===== src/rtl/tetris_pkg.sv =====
// Shared piece-queue types: piece code, legal piece count, the empty code
// and the two-state control FSM encoding.
package tetris_pkg;
    typedef logic [2:0] piece_t;

    localparam int     NUM_PIECES = 7;
    localparam piece_t PIECE_NONE = 3'd7;

    typedef enum logic {
        FILL = 1'b0,
        FULL = 1'b1
    } q_state_t;
endpackage


===== src/rtl/piece_fifo.sv =====
// Shift-register piece storage: entry 0 is the head, pop shifts toward it.
// The caller only asserts i_pop when occupied and i_push when there is room.
module piece_fifo
    import tetris_pkg::*;
#(
    parameter int DEPTH = 3
) (
    input  logic                   clk,
    input  logic                   reset_n,
    input  logic                   i_push,
    input  logic                   i_pop,
    input  piece_t                 i_data,
    output piece_t [DEPTH-1:0]     o_entries,
    output logic   [3:0]           o_count
);
    piece_t [DEPTH-1:0] r_mem;
    piece_t [DEPTH-1:0] w_next;
    logic   [3:0]       r_count;
    logic   [3:0]       w_wr_idx;

    // The new piece lands at the tail as it stands after any shift.
    assign w_wr_idx = i_pop ? (r_count - 4'd1) : r_count;

    for (genvar i = 0; i < DEPTH; i++) begin : g_slot
        piece_t w_shift;
        if (i < DEPTH - 1) begin : g_mid
            assign w_shift = i_pop ? r_mem[i+1] : r_mem[i];
        end else begin : g_top
            assign w_shift = i_pop ? 3'd0 : r_mem[i];
        end
        assign w_next[i] = (i_push && (w_wr_idx == 4'(i))) ? i_data : w_shift;
    end

    always_ff @(posedge clk or negedge reset_n) begin
        if (!reset_n) begin
            r_mem   <= '0;
            r_count <= 4'd0;
        end else begin
            r_mem <= w_next;
            case ({i_push, i_pop})
                2'b10:   r_count <= r_count + 4'd1;
                2'b01:   r_count <= r_count - 4'd1;
                default: r_count <= r_count;
            endcase
        end
    end

    assign o_entries = r_mem;
    assign o_count   = r_count;
endmodule


===== src/rtl/piece_queue.sv =====
// Upcoming-piece queue: filters rand_in, applies the single-reroll rule
// against the last pushed piece, and tracks FILL/FULL plus sticky underflow.
module piece_queue
    import tetris_pkg::*;
#(
    parameter int DEPTH      = 3,
    parameter int NUM_PIECES = 7
) (
    input  logic               clk,
    input  logic               reset_n,
    input  logic [2:0]         rand_in,
    input  logic               pop,
    output logic               piece_valid,
    output logic [2:0]         piece_out,
    output logic [3*DEPTH-1:0] preview_out,
    output logic [3:0]         count,
    output logic               underflow
);
    q_state_t           r_state;
    piece_t             r_last;
    logic               r_reroll_used;
    logic               r_underflow;

    piece_t [DEPTH-1:0] w_entries;
    logic   [3:0]       w_count;
    logic               w_legal;
    logic               w_pop_eff;
    logic               w_room;
    logic               w_reroll_drop;
    logic               w_push;

    assign w_legal   = (rand_in != PIECE_NONE) && (int'(rand_in) < NUM_PIECES);
    assign w_pop_eff = pop && (w_count != 4'd0);
    assign w_room    = (r_state == FILL) || w_pop_eff;

    // Reroll bookkeeping only advances when the candidate could actually be pushed.
    assign w_reroll_drop = w_legal && w_room && (rand_in == r_last) && !r_reroll_used;
    assign w_push        = w_legal && w_room && !w_reroll_drop;

    always_ff @(posedge clk or negedge reset_n) begin
        if (!reset_n) begin
            r_state       <= FILL;
            r_last        <= PIECE_NONE;
            r_reroll_used <= 1'b0;
            r_underflow   <= 1'b0;
        end else begin
            if (pop && (w_count == 4'd0))
                r_underflow <= 1'b1;

            if (w_push) begin
                r_last        <= rand_in;
                r_reroll_used <= 1'b0;
            end else if (w_reroll_drop) begin
                r_reroll_used <= 1'b1;
            end

            case (r_state)
                FILL: if (w_push && !w_pop_eff && (w_count == 4'(DEPTH - 1)))
                          r_state <= FULL;
                FULL: if (w_pop_eff && !w_push)
                          r_state <= FILL;
                default: r_state <= FILL;
            endcase
        end
    end

    piece_fifo #(
        .DEPTH (DEPTH)
    ) u_fifo (
        .clk       (clk),
        .reset_n   (reset_n),
        .i_push    (w_push),
        .i_pop     (w_pop_eff),
        .i_data    (rand_in),
        .o_entries (w_entries),
        .o_count   (w_count)
    );

    assign count       = w_count;
    assign piece_valid = (w_count != 4'd0);
    assign piece_out   = w_entries[0];
    assign preview_out = w_entries;
    assign underflow   = r_underflow;
endmodule


===== config.mk =====
export PLATFORM = ihp-sg13g2
export DESIGN_NAME = piece_queue
export DESIGN_NICKNAME = d
export VERILOG_FILES = /design/src/rtl/tetris_pkg.sv /design/src/rtl/piece_fifo.sv /design/src/rtl/piece_queue.sv
export SDC_FILE = /design/constraint.sdc
export NUM_CORES = 1
export LEC_CHECK = 0
export BUFFER_PORTS_ARGS = -buffer_cell sg13g2_buf_2
export CAP_MARGIN = 20
export CELL_PAD_IN_SITES_DETAIL_PLACEMENT = 1
export CELL_PAD_IN_SITES_GLOBAL_PLACEMENT = 1
export CORE_MARGIN = 22
export CORE_UTILIZATION = 44
export CTS_CLUSTER_SIZE = 8
export DETAILED_ROUTE_END_ITERATION = 12
export GPL_ROUTABILITY_DRIVEN = 0
export HOLD_SLACK_MARGIN = 0.02
export PLACE_DENSITY = 0.76
export SETUP_SLACK_MARGIN = 0.3
export SLEW_MARGIN = 15
export SYNTH_ARGS = -nofsm -noshare
export SYNTH_HDL_FRONTEND = slang
export SYNTH_SLANG_ARGS = --single-unit

===== constraint.sdc =====
create_clock -name clk -period 1.3 [get_ports clk]
set_input_delay 0.13 -clock clk [delete_from_list [all_inputs] [get_ports clk]]
set_output_delay 0.13 -clock clk [all_outputs]
set_load 0.02 [all_outputs]

==> results of run 1 <==
-- Yosys cell counts --
master / n
a21o_1: 4
a21oi_1: 7
a21oi_2: 1
a221oi_1: 2
a22oi_1: 1
and2_1: 6
buf_1: 3
buf_2: 1
buf_4: 1
buf_8: 3
dfrbpq_1: 19
inv_1: 5
mux2_1: 15
nand2_1: 2
nand2_2: 2
nand2b_2: 1
nand3_1: 4
nand3b_1: 2
nand4_1: 1
nor2_1: 6
nor2_2: 1
nor2b_1: 2
nor3_1: 2
nor4_1: 1
nor4_2: 4
o21ai_1: 6
or3_1: 1
or4_2: 1
xnor2_1: 5
-- registers in the layout (all words and copies together) (netlist names) --
register,count
r_state,1
u_fifo.o_count,4
r_reroll_used,1
underflow,1
r_last,3
u_fifo.o_entries,9
-- worst reg2reg max path: cells and delay by family, from the launching register on --
| family | cells | stage delay (ps) |
|---|---|---|
| AO/OA/AOI/OAI | 2 | 320 |
| AND/OR/NAND/NOR | 2 | 140 |
| buffers and inverters | 2 | 230 |
| flip-flops | 1 | 210 |
| XOR/XNOR | 1 | 110 |
-- timing repair --
item,CTS,global route
endpoints found under the setup margin,18,19
setup buffers,18,3
gates resized for setup,13,10
pin swaps,18,5
cloned,0,0
-- worst min-delay path by stage --
stage	slack, ps	cells past startpoint	end
finish	130	2	r_last[0]
global route	110	2	r_last[0]
CTS	120	2	r_last[0]
detailed placement	280	1	underflow
global placement	280	1	underflow
floorplan	200	1	r_last[0]
-- cells by family (layout without fill, tap and decap cells) --
family                 Yosys count  count (layout)  synth area share
AO/OA/AOI/OAI                   21              21             0.110
XOR/XNOR                         5               5            0.0356
buffers and inverters           13              66            0.0703
flip-flops                      19              19             0.457
multiplexers                    15              15             0.134
AND/OR/NAND/NOR                 36              36             0.194
-- area by class of cell --
class / instances / share of cell area
clock inverters: 1 / 0.00211
clock buffers: 7 / 0.0233
multi-input cells: 77 / 0.390
inverters: 5 / 0.0106
repair buffers: 53 / 0.208
flip-flops and latches: 19 / 0.366
-- routing by layer --
metal / track usage / up-vias / share of wire / wire (um)
Metal1: - / 504 / - / -
Metal2: 0.139 / 458 / 0.57 / 2690
Metal3: 0.0773 / 23 / 0.40 / 1890
Metal4: 0 / 0 / 0.023 / 110
Metal5: 0 / - / 0 / 0
-- report_power, final --
part           internal, mW  switching (mW)
clock network        0.0962           0.139
registers              1.16           0.142
logic                 0.657           0.670
-- through the flow --
step | utilization | setup WS, ps | power (mW)
after floorplan | - | 239 | 2.05
after global placement | 0.508 | 110 | 2.30
after detailed placement | 0.508 | 88.3 | 2.34
after CTS | 0.572 | 227 | 2.76
after global routing | 0.592 | 121 | 3.02
final | 0.592 | 168 | 2.87
==> summary.md, run 1 <==
| Metric | Value |
|---|---|
| Tot GR Track Use | `0.0521` |
| Max clock buf depth | `2` |
| Worst r2r src | `u_fifo.o_count[0]` |
| Measured slew at the worst slew-check pin | `245 ps` |
| Fillers | `296` |
| Max Slew Vio Count | `0` |
| Top cells by area, synth | `dfrbpq_1 46%, mux2_1 13%, nor4_2 4.3%` |
| Vias per inst | `6.08` |
| R2R depth | `7` |
| Post-synth top area share | `0.457` |
| Global route overflow | `0` |
| Num ports | `24` |
| Slowest CP cell | `dfrbpq_2` |
| Leakage | `110 nW` |
| Clock Pin Slew Worst Setup and Hold Paths | `70 ps` |
| Final #Nets | `167` |
| Yosys top cell by area | `dfrbpq_1` |
| Tcrit/Tclk final | `0.871` |
| Post-DP Area | `2210 um2` |
| Vias in the first global route | `982` |
| Placement Rows | `17` |
| Share of cells above drive strength 1 | `0.420` |
| Power Density | `1110 nW/um2` |
| Number of buffers added on ports | `23` |
| Drt drc | `0` |
| Most frequent cells in the layout | `37 x buf_2, 17 x buf_1, 15 x mux2_1` |
| Crit path cell chain | `buf_1, nor4_2, a221oi_1, buf_2, nand2_2, a22oi_1, xnor2_1` |
| TritonCTS buffer count | `5` |
| Worst R2R End | `u_fifo.o_count[2]` |
| Multi-input gate area | `1000 um2` |
| First-iteration detailed-routing DRC count | `58` |
| Setup crit end | `u_fifo.o_count[2]` |
| CTS H-tree lvls | `2` |
| Commonest non-fill, non-tap cell in the layout | `buf_2` |
| Crit Path Class | `reg2reg` |
| Clock latency on the worst-skew pair | `200 ps` |
| Die area | `12600 um2` |
| Crit path buffers/inverters | `2` |
| Worst reg2reg setup slack | `170 ps` |
| Tightest Hold Check Type | `in2reg` |
| Netlist cell types | `29` |
| CP Data Required Time | `1370 ps` |
| Ys Warns | `1` |
| Synthesized instance count | `109` |
| Final Non-Filler Cells | `162` |
| Worst-path fanout max | `5` |
| Clock Skew | `10.4 ps` |
| Final setup TNS | `0 ps` |
| DR pass1 iterations | `4` |
| Relative slew slack | `0.902` |
| Die Height | `112 um` |
| Ant. Diodes | `0` |
| Well Taps | `0` |
| Initial antenna violation count | `0` |
| Unrepaired setup endpoints after global routing | `yes` |
| Status | `finished clean` |
| Max-cap violations | `0` |
| CP peak stage delay | `210 ps` |
| Crit path depth | `7` |
| Hold Buf Count CTS | `0` |
| Crit path time final | `1130 ps` |
| TritonCTS Sinks | `19` |
| Max IR drop VDD | `6350 uV` |
| Setup crit start | `u_fifo.o_count[0]` |
| Hold_sp | `rand_in[0]` |
| Max-fanout violation count | `0` |
| CTS tree | `built` |
| Arr. time, crit path | `1200 ps` |
| Top delay family on crit path | `compound AO/OA/AOI/OAI gates` |
| Design Area, Final | `2570 um2` |
| Sequential fraction of the synthesis area | `0.457` |
| Starting Density | `0.469` |
| Synth Register Bits | `19` |
| CTS root buffer | `buf_2` |
| Post-Place Cells | `133` |
| # setup viols final | `0` |
| Pin count of the biggest net entering global routing | `9` |
| Antenna-violating nets left | `0` |
| Post-DP HPWL | `3160 um` |
| Avg Cell Area, Syn | `18.7 um2` |
| Area growth syn-to-layout | `26.4%` |
| Core Box Area | `4350 um2` |
| Register area | `943 um2` |
| CP Capture Type | `flop` |
| Routed wire length | `4690 um` |
| Die W | `112 um` |
| DR WL/cell | `28.9 um` |
| Critical Path Source Type | `flop` |
| Post-Syn Nets | `115` |
| Global-route wire length before repair | `6830 um` |
| Post-Synthesis Cell Area | `2040 um2` |
| Hold Worst Slack | `132 ps` |
| DR vias | `985` |
| Fmax | `883 MHz` |
| Final-report hold violation count | `0` |
(Power assumes the default switching activity.)
==> inputs of run 2 (changes only) <==
--- a/config.mk
+++ b/config.mk
@@ -14,6 +14,7 @@
 export CTS_CLUSTER_SIZE = 8
 export DETAILED_ROUTE_END_ITERATION = 12
 export GPL_ROUTABILITY_DRIVEN = 0
+export GPL_TIMING_DRIVEN = 0
 export HOLD_SLACK_MARGIN = 0.02
 export PLACE_DENSITY = 0.76
 export SETUP_SLACK_MARGIN = 0.3
==> run 2 against run 1 <==
Hold slack gained 2.4 ps. Core utilization grew 4.5 points. Clock power is essentially flat. Fmax shrank 6.6%. Combinational power grew 17%. First-iteration DRC count grew 71%. Global-route usage grew 0.80 points. Final cell count grew 6.8%. Non-clock buffer count grew 11. Critical endpoint is now u_fifo.o_entries[3]. Largest power group unchanged.
==> summary.md, run 2 (same netlist as run 1, synthesis figures left out) <==
| Metric | Value |
|---|---|
| Crit path depth | `8` |
| Share of cells above drive strength 1 | `0.405` |
| Top delay family on crit path | `simple AND/OR/NAND/NOR gates` |
| Post-DP HPWL | `3250 um` |
| R2R depth | `8` |
| Most frequent cells in the layout | `35 x buf_2, 25 x buf_1, 15 x mux2_1, 15 x dfrbpq_1, 8 x buf_8` |
| Clk pwr share | `0.077` |
| Tcrit/Tclk final | `0.933` |
| Core Box Area | `4350 um2` |
| Routed Metal4 length | `217 um` |
| Max reg flops | `9` |
| Status | `finished clean` |
| Post-layout util | `0.637` |
| Initial antenna violation count | `0` |
| Setup crit end | `u_fifo.o_entries[3]` |
| DR WL/cell | `29.6 um` |
| Power Density | `1110 nW/um2` |
| Fillers | `288` |
| Worst-path fanout max | `5` |
| Antenna-violating nets left | `0` |
| Logic pwr share | `0.505` |
| Max-cap violations | `0` |
| CP peak stage delay | `220 ps` |
| Relative slew slack | `0.887` |
| Global route overflow | `0` |
| Metal2 WL | `2930 um` |
| Clock Pin Slew Worst Setup and Hold Paths | `70 ps` |
| Area growth syn-to-layout | `36.0%` |
| Crit path time final | `1210 ps` |
| Total power | `3.08 mW` |
| Die area | `12600 um2` |
| Final #Nets | `178` |
| DR vias | `1066` |
| CTS H-tree lvls | `2` |
| Max-fanout violation count | `0` |
| Ant. Diodes | `0` |
| Tot GR Track Use | `0.0601` |
| Num ports | `24` |
| Number of buffers added on ports | `22` |
| Worst r2r src | `u_fifo.o_count[0]` |
| Die Height | `112 um` |
| Crit path cell chain | `buf_8, buf_16, nor2_2, and2_1, a21oi_2, nor4_2, buf_2, mux2_1` |
| Global-route wire length before repair | `7920 um` |
| CTS root buffer | `buf_2` |
| Post-DP Area | `2330 um2` |
| Design Area, Final | `2770 um2` |
| Worst reg2reg setup slack | `90 ps` |
| Unrepaired setup endpoints after global routing | `yes` |
| Vias in the first global route | `1112` |
| # setup viols final | `0` |
| Crit Path Class | `reg2reg` |
| First-iteration detailed-routing DRC count | `99` |
| Vias per inst | `6.16` |
| Well Taps | `0` |
| TritonCTS buffer count | `5` |
| Setup crit start | `u_fifo.o_count[0]` |
| Crit path buffers/inverters | `3` |
| Fmax | `825 MHz` |
| Final-report hold violation count | `0` |
| Max IR drop VDD | `8300 uV` |
| Die W | `112 um` |
| TritonCTS Sinks | `19` |
| Reg power frac | `0.418` |
| Measured slew at the worst slew-check pin | `283 ps` |
| Max Slew Vio Count | `0` |
| Pin count of the biggest net entering global routing | `9` |
| Clock Skew | `8.52 ps` |
| Switch share | `0.329` |
| Commonest non-fill, non-tap cell in the layout | `buf_2` |
| CP Data Required Time | `1380 ps` |
| CTS tree | `built` |
| Starting Density | `0.469` |
| WL Metal3 | `1960 um` |
| Max clock buf depth | `2` |
| Slowest CP cell | `dfrbpq_2` |
| Internal Power | `2.07 mW` |
| Placement Rows | `17` |
| Leakage | `99.1 nW` |
| Routed wire length | `5130 um` |
| DR pass1 iterations | `4` |
| Tightest Hold Check Type | `in2reg` |
| Worst R2R End | `u_fifo.o_entries[3]` |
| Arr. time, crit path | `1290 ps` |
| Critical Path Source Type | `flop` |
| CP Capture Type | `flop` |
| Clock latency on the worst-skew pair | `190 ps` |
| Drt drc | `0` |
| Psw | `1.01 mW` |
| Hold Buf Count CTS | `0` |
## run 2: cell count changes in the layout (fill, tap and decap cells not counted), moves of 2 or more
cell / before / now
dfrbpq_1: 12 / 15
buf_1: 17 / 25
dfrbpq_2: 7 / 4
buf_8: 2 / 8
buf_4: 3 / 1
a21oi_2: 3 / 6
buf_2: 37 / 35
a21oi_1: 5 / 2
## run 2: worst min-delay path by stage
stage	slack, ps	cells after the start	start	to
after floorplan	200	1	rand_in[0]	r_last[0]
final	130	2	rand_in[0]	r_last[0]
after detailed placement	280	1	underflow	underflow
after global routing	120	2	rand_in[0]	r_last[0]
after CTS	110	2	rand_in[0]	r_last[0]
after global placement	270	1	underflow	underflow
## run 2: area by class of cell
cell class	instances	area (um2)	area share
Inverter	5	29.0	0.0105
Timing Repair Buffer	56	608	0.219
Multi-Input combinational cell	77	1010	0.363
Sequential cell	19	938	0.339
Clock inverter	1	5.44	0.00196
Clock buffer	7	59.9	0.0216
Buffer	8	125	0.0452
## run 2: stage by stage
step,setup TNS [ps],hold slack (ps),std cells,worst slack (ps)
after floorplan,0,202,109,239
after global placement,0,273,131,89.7
after detailed placement,-1210,279,141,-226
after CTS,0,114,172,171
after global routing,0,123,173,23.6
final,0,134,173,87.7
## run 2: per-layer routing
metal	vias up	track usage	part of all wire
Metal4	2	0.00580	0.042
Metal1	527	-	-
Metal3	35	0.0819	0.38
Metal2	502	0.164	0.57
Metal5	-	0	0.0047
## run 2: worst reg2reg max path: cells and delay by family, from the launching register on
kind / cells / stage delay (ps)
multiplexers: 1 / 160
AO/OA/AOI/OAI: 1 / 110
AND/OR/NAND/NOR: 3 / 310
buffers and inverters: 3 / 290
flip-flops: 1 / 220
## run 2: power by group through the flow
stage / sequential, mW / combinational [mW] / clock [mW]
after global placement: 1.33 / 1.04 / 0
after CTS: 1.28 / 1.50 / 0.245
final: 1.29 / 1.56 / 0.238
after floorplan: 1.41 / 0.648 / 0
after detailed placement: 1.30 / 1.14 / 0
after global routing: 1.31 / 1.67 / 0.273
## run 2: what timing repair did
action | 4_1_cts | 5_1_grt
setup buffers | 23 | 1
setup endpoints to repair | 19 | 19
resized for setup | 28 | 3
pin swaps | 12 | 5
